### config.mk
export PLATFORM = asap7
export DESIGN_NAME = ps2_ascii_decoder
export DESIGN_NICKNAME = d
export VERILOG_FILES = /design/src/rtl/ps2_ascii_decoder.sv
export SDC_FILE = /design/constraint.sdc
export NUM_CORES = 1
export LEC_CHECK = 0
export ABC_AREA = 1
export BUFFER_PORTS_ARGS = -buffer_cell BUFx2_ASAP7_75t_R
export CORE_ASPECT_RATIO = 0.5
export CORE_UTILIZATION = 43
export CORNER = BC
export CTS_CLUSTER_DIAMETER = 30
export DETAILED_ROUTE_END_ITERATION = 8
export HOLD_SLACK_MARGIN = 8.0
export SYNTH_ARGS = -nofsm -noshare
export SYNTH_HDL_FRONTEND = slang
export SYNTH_SLANG_ARGS = --single-unit
### constraint.sdc
# times in ps, capacitances in fF
create_clock -name clk -period 310 [get_ports clk]
set_input_delay 15.5 -clock clk [delete_from_list [all_inputs] [get_ports clk]]
set_output_delay 15.5 -clock clk [all_outputs]
set_load 2 [all_outputs]
### src/rtl/ps2_ascii_decoder.sv
// rtl/ps2_ascii_decoder.sv - PS/2 Set-2 scan bytes to case-correct ASCII/LCD bytes, buffered in an FWFT FIFO
module ps2_ascii_decoder #(
  parameter int         FIFO_DEPTH = 8,
  parameter logic [7:0] ENTER_CODE = 8'hC0,
  parameter logic [7:0] BS_CODE    = 8'h10
) (
  input  logic                          clk,
  input  logic                          rst,
  input  logic [7:0]                    code_in,
  input  logic                          code_valid,
  output logic [7:0]                    ascii_out,
  output logic                          rs_out,
  output logic                          out_valid,
  input  logic                          out_ready,
  output logic                          caps_led,
  output logic [$clog2(FIFO_DEPTH):0]   fifo_count,
  output logic                          overflow
);

  localparam int AW = $clog2(FIFO_DEPTH);
  localparam int CW = AW + 1;

  typedef enum logic [1:0] {S_IDLE, S_EXT, S_BREAK, S_EXT_BREAK} state_t;

  // Returns {hit, rs, data} for a make code given the current modifier state.
  function automatic logic [9:0] map_code(input logic [7:0] code, input logic shift,
                                          input logic caps);
    logic [9:0] r;
    logic [4:0] li;
    logic [3:0] di;
    logic [7:0] sd;
    r  = '0;
    li = 5'd31;
    di = 4'hF;
    sd = 8'h00;
    case (code)
      8'h1C: li = 5'd0;   8'h32: li = 5'd1;   8'h21: li = 5'd2;   8'h23: li = 5'd3;
      8'h24: li = 5'd4;   8'h2B: li = 5'd5;   8'h34: li = 5'd6;   8'h33: li = 5'd7;
      8'h43: li = 5'd8;   8'h3B: li = 5'd9;   8'h42: li = 5'd10;  8'h4B: li = 5'd11;
      8'h3A: li = 5'd12;  8'h31: li = 5'd13;  8'h44: li = 5'd14;  8'h4D: li = 5'd15;
      8'h15: li = 5'd16;  8'h2D: li = 5'd17;  8'h1B: li = 5'd18;  8'h2C: li = 5'd19;
      8'h3C: li = 5'd20;  8'h2A: li = 5'd21;  8'h1D: li = 5'd22;  8'h22: li = 5'd23;
      8'h35: li = 5'd24;  8'h1A: li = 5'd25;
      default: li = 5'd31;
    endcase
    case (code)
      8'h45: di = 4'd0;  8'h16: di = 4'd1;  8'h1E: di = 4'd2;  8'h26: di = 4'd3;
      8'h25: di = 4'd4;  8'h2E: di = 4'd5;  8'h36: di = 4'd6;  8'h3D: di = 4'd7;
      8'h3E: di = 4'd8;  8'h46: di = 4'd9;
      default: di = 4'hF;
    endcase
    case (di)
      4'd0: sd = 8'h29;  4'd1: sd = 8'h21;  4'd2: sd = 8'h40;  4'd3: sd = 8'h23;
      4'd4: sd = 8'h24;  4'd5: sd = 8'h25;  4'd6: sd = 8'h5E;  4'd7: sd = 8'h26;
      4'd8: sd = 8'h2A;  4'd9: sd = 8'h28;
      default: sd = 8'h00;
    endcase
    if (li != 5'd31) begin
      r = {2'b11, ((shift ^ caps) ? 8'h41 : 8'h61) + {3'b000, li}};
    end else if (di != 4'hF) begin
      r = {2'b11, shift ? sd : (8'h30 + {4'h0, di})};
    end else if (code == 8'h29) begin
      r = {2'b11, 8'h20};
    end else if (code == 8'h5A) begin
      r = {2'b10, ENTER_CODE};
    end else if (code == 8'h66) begin
      r = {2'b10, BS_CODE};
    end
    return r;
  endfunction

  state_t          state_q, state_d;
  logic            shift_l_q, shift_l_d, shift_r_q, shift_r_d;
  logic            caps_q, caps_d, caps_held_q, caps_held_d;
  logic [8:0]      mem_q [FIFO_DEPTH];
  logic [AW-1:0]   wr_ptr_q, wr_ptr_d, rd_ptr_q, rd_ptr_d;
  logic [CW-1:0]   count_q, count_d;
  logic [8:0]      last_q, last_d;
  logic            overflow_q, overflow_d;
  logic            is_make, is_release, push_req, push, pop, full;
  logic [9:0]      mapped;
  logic [8:0]      head;

  assign is_make    = code_valid && (state_q == S_IDLE) && (code_in != 8'hE0) && (code_in != 8'hF0);
  assign is_release = code_valid && (state_q == S_BREAK);
  assign mapped     = map_code(code_in, shift_l_q | shift_r_q, caps_q);
  assign push_req   = is_make && mapped[9];
  assign full       = (count_q == CW'(FIFO_DEPTH));
  assign pop        = (count_q != '0) && out_ready;
  assign push       = push_req && (!full || pop);

  always_comb begin
    state_d     = state_q;
    shift_l_d   = shift_l_q;
    shift_r_d   = shift_r_q;
    caps_d      = caps_q;
    caps_held_d = caps_held_q;
    if (code_valid) begin
      case (state_q)
        S_IDLE:  state_d = (code_in == 8'hE0) ? S_EXT : (code_in == 8'hF0) ? S_BREAK : S_IDLE;
        S_EXT:   state_d = (code_in == 8'hF0) ? S_EXT_BREAK : S_IDLE;
        default: state_d = S_IDLE;
      endcase
    end
    if (is_make) begin
      case (code_in)
        8'h12: shift_l_d = 1'b1;
        8'h59: shift_r_d = 1'b1;
        8'h58: begin
          // Typematic repeats of Caps Lock arrive with caps_held set and must not re-toggle.
          if (!caps_held_q) caps_d = ~caps_q;
          caps_held_d = 1'b1;
        end
        default: ;
      endcase
    end
    if (is_release) begin
      case (code_in)
        8'h12:   shift_l_d   = 1'b0;
        8'h59:   shift_r_d   = 1'b0;
        8'h58:   caps_held_d = 1'b0;
        default: ;
      endcase
    end
  end

  always_comb begin
    wr_ptr_d   = push ? wr_ptr_q + AW'(1) : wr_ptr_q;
    rd_ptr_d   = pop ? rd_ptr_q + AW'(1) : rd_ptr_q;
    last_d     = pop ? mem_q[rd_ptr_q] : last_q;
    overflow_d = push_req && full && !pop;
    count_d    = count_q;
    case ({push, pop})
      2'b10:   count_d = count_q + CW'(1);
      2'b01:   count_d = count_q - CW'(1);
      default: count_d = count_q;
    endcase
  end

  always_ff @(posedge clk) begin
    if (rst) begin
      state_q     <= S_IDLE;
      shift_l_q   <= 1'b0;
      shift_r_q   <= 1'b0;
      caps_q      <= 1'b0;
      caps_held_q <= 1'b0;
      wr_ptr_q    <= '0;
      rd_ptr_q    <= '0;
      count_q     <= '0;
      last_q      <= 9'h100;
      overflow_q  <= 1'b0;
    end else begin
      state_q     <= state_d;
      shift_l_q   <= shift_l_d;
      shift_r_q   <= shift_r_d;
      caps_q      <= caps_d;
      caps_held_q <= caps_held_d;
      wr_ptr_q    <= wr_ptr_d;
      rd_ptr_q    <= rd_ptr_d;
      count_q     <= count_d;
      last_q      <= last_d;
      overflow_q  <= overflow_d;
    end
  end

  always_ff @(posedge clk) begin
    if (!rst && push) mem_q[wr_ptr_q] <= mapped[8:0];
  end

  // When empty the outputs keep showing the last popped entry rather than stale storage.
  assign head       = (count_q != '0) ? mem_q[rd_ptr_q] : last_q;
  assign rs_out     = head[8];
  assign ascii_out  = head[7:0];
  assign out_valid  = (count_q != '0);
  assign caps_led   = caps_q;
  assign fifo_count = count_q;
  assign overflow   = overflow_q;

endmodule

==> results of run 1 <==
## critical path: cells and delay by family, from the launching register on
family                 cells  cell delay, ps
AO/OA/AOI/OAI              4              84
buffers and inverters      2              58
flip-flops                 1              42
AND/OR/NAND/NOR            1              16
## power by group through the flow
stage | clock network (mW) | registers (mW) | logic, mW
CTS | 0.331 | 0.612 | 0.735
global placement | 0 | 0.632 | 0.730
finish | 0.329 | 0.612 | 0.730
global route | 0.345 | 0.615 | 0.766
detailed placement | 0 | 0.632 | 0.731
floorplan | 0 | 0.627 | 0.604
## stage by stage
stage                     hold WS, ps  cells  util (%)  setup WS (ps)
final                            14.1    902      46.9           36.0
after global routing             13.1    902      46.9           24.7
after CTS                        12.6    902      46.9           34.6
after detailed placement         35.0    876      45.5           3.34
after global placement           35.2    876      45.5           6.85
after floorplan                  20.3    787         -           26.6
## registers in the layout (all words and copies together) (netlist names), named ones only
name,count
caps_held_q,1
state_q,2
caps_led,1
fifo_count,4
mem_q,72
last_q,9
rd_ptr_q,3
overflow,1
wr_ptr_q,3
shift_r_q,1
shift_l_q,1
## worst paths after layout
check                      from             to  slack (ps)  cells after the start
hold / removal        out_ready       overflow          14                      5
setup reg to reg  fifo_count[2]  fifo_count[2]          41                     10
setup / recovery           flop   ascii_out[2]          36                      7
hold reg to reg     mem_q[7][7]    mem_q[7][7]          43                      3
## Yosys cell counts (4+ instances only)
cell type,number
NAND2x2,16
NAND2x1,54
AOI211x1,4
OAI21x1,142
OA21x2,11
BUFx6f,6
AND3x1,22
NOR2x2,14
BUFx2,29
AO21x1,102
AOI22x1,4
AOI21x1,30
AND2x2,19
DFFHQNx1,101
NOR2x1,48
OR3x1,4
INVx1,125
INVx2,7
AO32x1,9
AND4x1,4
NAND3x1,11
## cell families after synthesis
| group | count (synthesis) |
|---|---|
| fa+ha+maj | 1 |
| xor+xnor | 3 |
| simple gates | 205 |
| compound gates | 304 |
| buf+inv | 173 |
| flops | 101 |
## what timing repair did
item | CTS | global route
endpoints found under the setup margin | 0 | 0
setup buffers | 0 | 0
hold endpoints to repair | 17 | 0
hold buffers | 10 | 0
## final cells by class
type	instances	area share, %
multi-input cells	513	54.9
inverters	135	6.16
flip-flops and latches	101	29.4
clock inverters	3	0.465
clock buffers	13	1.77
repair buffers	61	5.19
well taps	76	2.21
## layer usage
layer	GRT usage, %	share of wire, %	vias up
M6	0	0	0
M3	17.1	49	259
M5	1.51	1.9	0
M7	0	0	-
M1	-	-	2647
M2	19.7	42	3608
M4	1.84	6.8	39
## layout by cell type, fill, tap and decap left out, types with 4 or more instances in the layout
cell type,synthesis,final
AO32x1,9,9
BUFx2,29,38
AND4x1,4,4
AND2x2,19,19
DFFHQNx1,101,101
AO21x1,102,102
AND3x1,22,22
OR3x1,4,4
NOR2x1,48,48
NAND2x1,54,54
INVx2,7,7
AOI22x1,4,4
AOI21x1,30,30
NAND2x2,16,16
BUFx6f,6,7
BUFx3,2,17
BUFx4,0,9
NOR2x2,14,14
NAND3x1,11,11
OAI21x1,142,142
INVx1,125,125
OA21x2,11,11
AOI211x1,4,4
==> impl_metrics.json, run 1 <==
{
  "final_antenna_net_count": 0,
  "max-vdd-ir-drop_mv": 8.37,
  "ctsHtreeMaxLevel": 3,
  "cts_made_buffers": 9,
  "internal_power_mw": 1.04,
  "wl_m3_um": 924,
  "cts_sinks": 101,
  "synth_nets": 800,
  "cp_common_cell": "AO21x1",
  "clk_path_buf_depth": 2,
  "powerDensity_nw_per_um2": 16700,
  "synth.area.top_cells": "DFFHQNx1 (31%), OAI21x1 (18%), AO21x1 (9.5%)",
  "hpwl_mm": 1.39,
  "max_freq_mhz": 3650,
  "area_delta_synth_final_pct": 6.63,
  "grt_pass1_wl_mm": 3.02,
  "wl_per_cell_um": 2.10,
  "worst_ep_arrival_time_ps": 258,
  "place_congestion": 0.535,
  "maxCapViolCount": 0,
  "cts_root_buf": "BUFx4",
  "p_total_mw": 1.67,
  "synthFlopType": "DFFHQNx1",
  "p_clk_share_pct": 19.7,
  "cts_tree": "built",
  "initialDrtViolationCount": 146,
  "placed_area_um2": 97.4,
  "n_fill_cell": 1098,
  "synth-simple-area-share_pct": 23.0,
  "route.final.wire_length_mm": 1.89,
  "final-hold-violation-count": 0,
  "num_io_pins": 28,
  "routed-via-count": 6553,
  "antennaDiodeCount": 0,
  "max_stage_delay_ps": 42,
  "endpoint_kind": "output port",
  "status": "completed",
  "setup_viol_count_final": 0,
  "yosysTopAreaCellShare_pct": 31.3,
  "period_needed_ps": 274,
  "ctsResizeCount": 0,
  "syn_inst": 787,
  "path_max_fanout": 18,
  "worstMarginPinSlew_ps": 170,
  "grt_use_total_pct": 8.30,
  "wl_m4_um": 129,
  "start_util_pct": 44.0,
  "yosysSeqAreaShare_pct": 31.3,
  "setup-tns-final_ps": 0,
  "finalInstanceArea_um2": 100,
  "dr.pass1.iters": 2,
  "dieHeight_um": 12.5,
  "synth_comb_area_leader": "compound AO/OA/AOI/OAI gates",
  "synthXorXnorAreaFrac_pct": 0.527,
  "die-width_um": 22.9,
  "multi_input_area_um2": 55.0,
  "clkLatencyLatePin_ps": 54,
  "maxSlewHeadroom_pct": 46.8,
  "ys_warn_count": 1,
  "drcViolationCount": 0,
  "p_seq_share_pct": 36.6,
  "final_nets": 834,
  "finalCritPeriodShare_pct": 88.4,
  "pwr-share-comb_pct": 43.7,
  "yosys.area_share.adder_pct": 0.217,
  "drv_slew": 0,
  "p_sw_share_pct": 37.8,
  "fin_skew_ps": 5.74,
  "placementRows": 38,
  "layout-drive-gt1-share_pct": 19.0,
  "io_buffers": 27,
  "synth.distinct_cells": 38,
  "setup.worst_path.class": "flop to output port",
  "rsz0062_at_grt": "no",
  "seq_area_um2": 29.5,
  "netSwitchingPower_mw": 0.632,
  "grt.overflow.total": 0,
  "synth_compound_area_share_pct": 34.7,
  "p_leak_nw": 64.4,
  "synth_top_area_cell": "DFFHQNx1",
  "cp_slowest_cell": "DFFHQNx1",
  "min_path_type": "primary input to flop",
  "cts.clk_slew.worst_paths_ps": 21,
  "vias_per_cell": 7.26,
  "cp_cell_sequence": "INVx1 > AO21x1 > AO21x1 > AND2x2 > AO32x1 > AOI21x1 > BUFx2",
  "ys_async_sr_fraction_pct": 0,
  "syn_area_per_cell_um2": 0.120,
  "die-area_um2": 286,
  "grt_pass1_vias": 6050,
  "core_um2": 214,
  "startpoint_type": "flop",
  "m2_length_um": 803,
  "grt_max_degree": 37,
  "netlist_area_um2": 94.1,
  "cp.required_ps": 295,
  "synth-seq-cells": 101
}
No activity file was read; power rests on OpenSTA's default activity.
==> run 2: changes to the inputs <==
--- a/config.mk
+++ b/config.mk
@@ -5,7 +5,7 @@
 export SDC_FILE = /design/constraint.sdc
 export NUM_CORES = 1
 export LEC_CHECK = 0
-export ABC_AREA = 1
+export ABC_AREA = 0
 export BUFFER_PORTS_ARGS = -buffer_cell BUFx2_ASAP7_75t_R
 export CORE_ASPECT_RATIO = 0.5
 export CORE_UTILIZATION = 43
==> run 2 against run 1 <==
Routed wire length is 2.1% higher. Die area decreased by 3.6%. First-iteration DRC count rose by 18%. Utilization down 0.31 points. Hold slack lost 3.6 ps. Synthesized cell count down 5.7%. Clock skew is 0.51 ps lower. Critical endpoint is now ascii_out[3]. Largest cell class unchanged.
==> impl_metrics.json, run 2 <==
{
  "status": "completed",
  "grt_pass1_vias": 5775,
  "antennaDiodeCount": 0,
  "grt_max_degree": 38,
  "min_path_type": "primary input to flop",
  "vias_per_cell": 8.01,
  "endpoint_kind": "output port",
  "drv_slew": 0,
  "synthFlopType": "DFFHQNx1",
  "syn_area_per_cell_um2": 0.122,
  "synth_commonest_cells": "NAND2x1 (103), DFFHQNx1 (101), OA21x2 (96)",
  "cts_root_buf": "BUFx4",
  "clkLatencyLatePin_ps": 54,
  "synth.area.top_cells": "DFFHQNx1 (33%), OA21x2 (11%), NAND2x1 (10%)",
  "final-hold-violation-count": 0,
  "die-area_um2": 275,
  "final_nets": 769,
  "seq_area_um2": 29.5,
  "dieHeight_um": 12.2,
  "cp_top_family": "flip-flops",
  "m2_length_um": 881,
  "grt_use_total_pct": 8.50,
  "max_stage_delay_ps": 65,
  "p_leak_nw": 64.8,
  "wl_m4_um": 138,
  "synthXorXnorAreaFrac_pct": 1.95,
  "setup-tns-final_ps": 0,
  "rrSetupSlack_ps": 38,
  "io_buffers": 27,
  "place_congestion": 0.541,
  "cts_hold_buf": 6,
  "wl_m3_um": 878,
  "area_delta_synth_final_pct": 5.27,
  "powerDensity_nw_per_um2": 19500,
  "synth_top_area_cell": "DFFHQNx1",
  "cts_tree": "built",
  "yosysTopAreaCellShare_pct": 32.6,
  "setup_viol_count_final": 0,
  "largest-register": "mem_q",
  "multi_input_area_um2": 53.2,
  "dr.pass1.iters": 3,
  "yosysMostFrequentCell": "NAND2x1",
  "layout-drive-gt1-share_pct": 36.3,
  "max-vdd-ir-drop_mv": 7.04,
  "num_io_pins": 28,
  "placementRows": 37,
  "p_total_mw": 1.85,
  "ys_warn_count": 1,
  "path_max_fanout": 36,
  "finalInstanceArea_um2": 95.0,
  "ys_async_sr_fraction_pct": 0,
  "synth_comb_area_leader": "compound AO/OA/AOI/OAI gates",
  "routed-via-count": 6689,
  "hpwl_mm": 1.36,
  "cp_slowest_cell": "DFFHQNx1",
  "n_fill_cell": 1069,
  "critPathBufInv": 2,
  "cts_sinks": 101,
  "route.final.wire_length_mm": 1.93,
  "setup.worst_path.class": "flop to output port",
  "finalCritPeriodShare_pct": 94.3,
  "placed_area_um2": 92.0,
  "yosys.area_share.adder_pct": 0.371,
  "synth-seq-cells": 101,
  "synth_compound_area_share_pct": 30.7,
  "grt_pass1_wl_mm": 2.99,
  "initialDrtViolationCount": 172,
  "final_common_cell": "NAND2x1",
  "die-width_um": 22.5,
  "final_antenna_net_count": 0,
  "syn_inst": 742,
  "worstMarginPinSlew_ps": 141,
  "synth-simple-area-share_pct": 25.8,
  "ctsHtreeMaxLevel": 3,
  "max_freq_mhz": 3420,
  "cts.clk_slew.worst_paths_ps": 26,
  "period_needed_ps": 292,
  "maxSlewHeadroom_pct": 56.0,
  "maxCapViolCount": 0,
  "cp.required_ps": 295,
  "yosysSeqAreaShare_pct": 32.6,
  "synth_nets": 755,
  "ctsResizeCount": 0,
  "cp_cell_sequence": "BUFx6f > NAND2x1 > OA211x2 > OR3x1 > OA21x2 > AO21x1 > BUFx2",
  "start_util_pct": 44.3,
  "clk_path_buf_depth": 2,
  "wl_per_cell_um": 2.31,
  "largest_reg_flops": 72,
  "cts_made_buffers": 9,
  "core_um2": 204,
  "netlist_area_um2": 90.3,
  "mostFrequentLayoutCells": "NAND2x1 (103), DFFHQNx1 (101), OA21x2 (96), INVx1 (70), AO21x1 (68)",
  "synth.distinct_cells": 44,
  "fin_skew_ps": 5.23,
  "drcViolationCount": 0,
  "worst_ep_arrival_time_ps": 277,
  "grt.overflow.total": 0,
  "rsz0062_at_grt": "no",
  "postCtsSetupBuffers": 0,
  "startpoint_type": "flop"
}
[run 2: cell types whose count changed after synthesis, moves of 31 or more]
cell,delta
NAND2x1,+49
OAI21x1,-135
AO21x1,-34
NOR2x1,-31
OA21x2,+85
OA211x2,+40
INVx1,-55
[run 2: layout make-up]
cell class	instances	share of cell area (%)
inverter	71	3.31
tap	74	2.27
clock buffer	9	0.967
timing repair buffer	56	4.71
clock inverter	7	1.80
multi-input combinational	517	56.0
sequential	101	31.0
[run 2: kinds of logic (layout without fill, tap and decap cells)]
family	count (synthesis)	after routing
buffers and inverters	124	143
AND/OR/NAND/NOR	250	250
AO/OA/AOI/OAI	254	254
XOR/XNOR	11	11
adder cells (fa/ha/maj)	2	2
flip-flops	101	101
[run 2: final timing paths]
path                 start           end  depth (start not counted)
min reg2reg    mem_q[0][2]   mem_q[0][2]                          1
max reg2reg  fifo_count[0]   mem_q[2][5]                          6
max                   flop  ascii_out[3]                          7
min             code_valid    state_q[1]                          4
[run 2: power breakdown]
group / internal [mW] / switching, mW
Combinational: 0.441 / 0.418
Sequential: 0.623 / 0.0648
Clock: 0.0966 / 0.209
Total: 1.16 / 0.691
[run 2: layer usage]
layer | global-route usage, % | vias to the layer above | share of wire [%]
M1 | - | 2601 | -
M2 | 22.2 | 3729 | 46
M3 | 15.7 | 323 | 45
M4 | 1.99 | 36 | 7.2
M5 | 1.51 | 0 | 1.6
M6 | 0 | 0 | 0
M7 | 0 | - | 0
[run 2: worst min-delay path: cells and delay by family]
kind / cells / cell delay, ps
buffers and inverters: 3 / 39
AO/OA/AOI/OAI: 1 / 21
[run 2: stage by stage]
| stage | utilization, % | hold slack [ps] | cells | setup WS (ps) |
|---|---|---|---|---|
| global placement | 45.1 | 38.5 | 813 | 13.0 |
| detailed placement | 45.1 | 38.9 | 813 | 12.5 |
| global route | 46.6 | 9.27 | 835 | 8.08 |
| CTS | 46.6 | 10.1 | 835 | 23.4 |
| finish | 46.6 | 10.5 | 835 | 17.6 |
| floorplan | - | 26.6 | 742 | 23.4 |
==> run 3: changes to the inputs <==
==> constraint.sdc (replaced) <==
# times in ps, capacitances in fF
create_clock -name clk -period 310 [get_ports clk]
set_input_delay 15.5 -clock clk [delete_from_list [all_inputs] [get_ports clk]]
set_output_delay 15.5 -clock clk [all_outputs]
set_load 10 [all_outputs]
==> run 3 against run 2 <==
Highest routed layer unchanged. Utilization shrank 0.16 points. Die area is the same. Clock skew grew 0.59 ps. Total power grew 9.8%. Global-route usage is essentially flat. Critical path type unchanged. Maximum frequency shrank 0.62%. Cell count grew 0.12%.
==> impl_metrics.json, run 3 (synthesis gave the netlist of run 2 again) <==
{
  "highest-signal-layer": "M5",
  "fin_skew_ps": 5.82,
  "cp.required_ps": 295,
  "status": "completed",
  "hold_ws_ps": 12.2,
  "vias_per_cell": 7.91,
  "routed-via-count": 6616,
  "clk_path_buf_depth": 2,
  "powerDensity_nw_per_um2": 21500,
  "setup-tns-final_ps": 0,
  "ctsHtreeMaxLevel": 3,
  "wl_m3_um": 858,
  "endpoint_kind": "output port",
  "max-vdd-ir-drop_mv": 10.6,
  "cts_hold_buf": 6,
  "setup_slack_ps": 15.7,
  "final_util_pct": 46.4,
  "placed_area_um2": 92.1,
  "cp_cell_sequence": "INVx1 > OA211x2 > AO21x1 > OA21x2 > AO21x1 > BUFx2",
  "initialDrtViolationCount": 215,
  "period_needed_ps": 294,
  "max_stage_delay_ps": 67,
  "cp_top_family": "compound AO/OA/AOI/OAI gates",
  "p_leak_nw": 64.9,
  "cts_root_buf": "BUFx4",
  "largest-register": "mem_q",
  "final_antenna_net_count": 0,
  "num_io_pins": 28,
  "path_max_fanout": 12,
  "cts_made_buffers": 9,
  "route.final.wire_length_mm": 1.90,
  "drcViolationCount": 0,
  "core_um2": 204,
  "grt_pass1_vias": 5782,
  "finalCritPeriodShare_pct": 94.9,
  "maxSlewHeadroom_pct": 56.0,
  "final_common_cell": "NAND2x1",
  "cts_sinks": 101,
  "m2_length_um": 876,
  "maxCapViolCount": 0,
  "cp_common_cell": "AO21x1",
  "antennaDiodeCount": 0,
  "rsz0062_at_grt": "no",
  "grt_use_total_pct": 8.46,
  "postCtsSetupBuffers": 0,
  "max_freq_mhz": 3400,
  "grt_pass1_wl_mm": 2.99,
  "min_path_type": "primary input to flop",
  "grt_max_degree": 38,
  "io_buffers": 27,
  "worst_ep_arrival_time_ps": 279,
  "place_congestion": 0.541,
  "layout-drive-gt1-share_pct": 36.4,
  "start_util_pct": 44.3,
  "cp_slowest_cell": "DFFHQNx1",
  "finalInstanceArea_um2": 94.7,
  "placed_cells": 814,
  "clkLatencyLatePin_ps": 54,
  "final-hold-violation-count": 0,
  "ctsResizeCount": 0,
  "dr.pass1.iters": 3,
  "setup_viol_count_final": 0,
  "area_delta_synth_final_pct": 4.91,
  "grt.overflow.total": 0,
  "worstMarginPinSlew_ps": 141,
  "wl_per_cell_um": 2.27,
  "die-area_um2": 275,
  "hpwl_mm": 1.36,
  "mostFrequentLayoutCells": "NAND2x1 (103), DFFHQNx1 (101), OA21x2 (96), INVx1 (70), AO21x1 (68)",
  "cts.clk_slew.worst_paths_ps": 24,
  "dieHeight_um": 12.2,
  "critPathBufInv": 2,
  "cts_tree": "built",
  "placementRows": 37,
  "startpoint_type": "flop",
  "p_total_mw": 2.03,
  "finalNonFillerCells": 836,
  "preCtsSetupSlack_ps": 11.3,
  "die-width_um": 22.5,
  "largest_reg_flops": 72,
  "drv_slew": 0,
  "wl_m4_um": 132,
  "final_nets": 770,
  "setup.worst_path.class": "flop to output port"
}
## run 3: final cells by class
cell class | count | area, µm²
Clock buffer | 10 | 1.15
Inverter | 71 | 3.15
Clock inverter | 6 | 1.06
Fill cell | 1054 | 109
Timing Repair Buffer | 57 | 4.56
Multi-Input combinational cell | 517 | 53.2
Sequential cell | 101 | 29.5
Tap cell | 74 | 2.16
## run 3: tightest hold or removal path: cells and delay by family
family / cells / cell delay (ps)
compound gates: 1 / 21
buf+inv: 3 / 40
## run 3: path summary, 6_finish.rpt
check	start	to	slack [ps]	depth (start not counted)
setup / recovery	flop	ascii_out[7]	16	6
hold / removal	code_valid	state_q[1]	12	4
setup reg to reg	fifo_count[0]	mem_q[2][5]	40	6
hold reg to reg	mem_q[0][2]	mem_q[0][2]	39	1
## run 3: layer usage
layer	up-vias	GRT usage, %
M5	0	1.48
M1	2603	-
M6	0	0
M4	32	1.86
M7	-	0
M2	3675	22.3
M3	306	15.6
## run 3: report_power, final
part	switching, mW	leakage, nW	internal [mW]
clock	0.192	1.43	0.109
sequential	0.0652	14.7	0.622
combinational	0.599	48.7	0.445
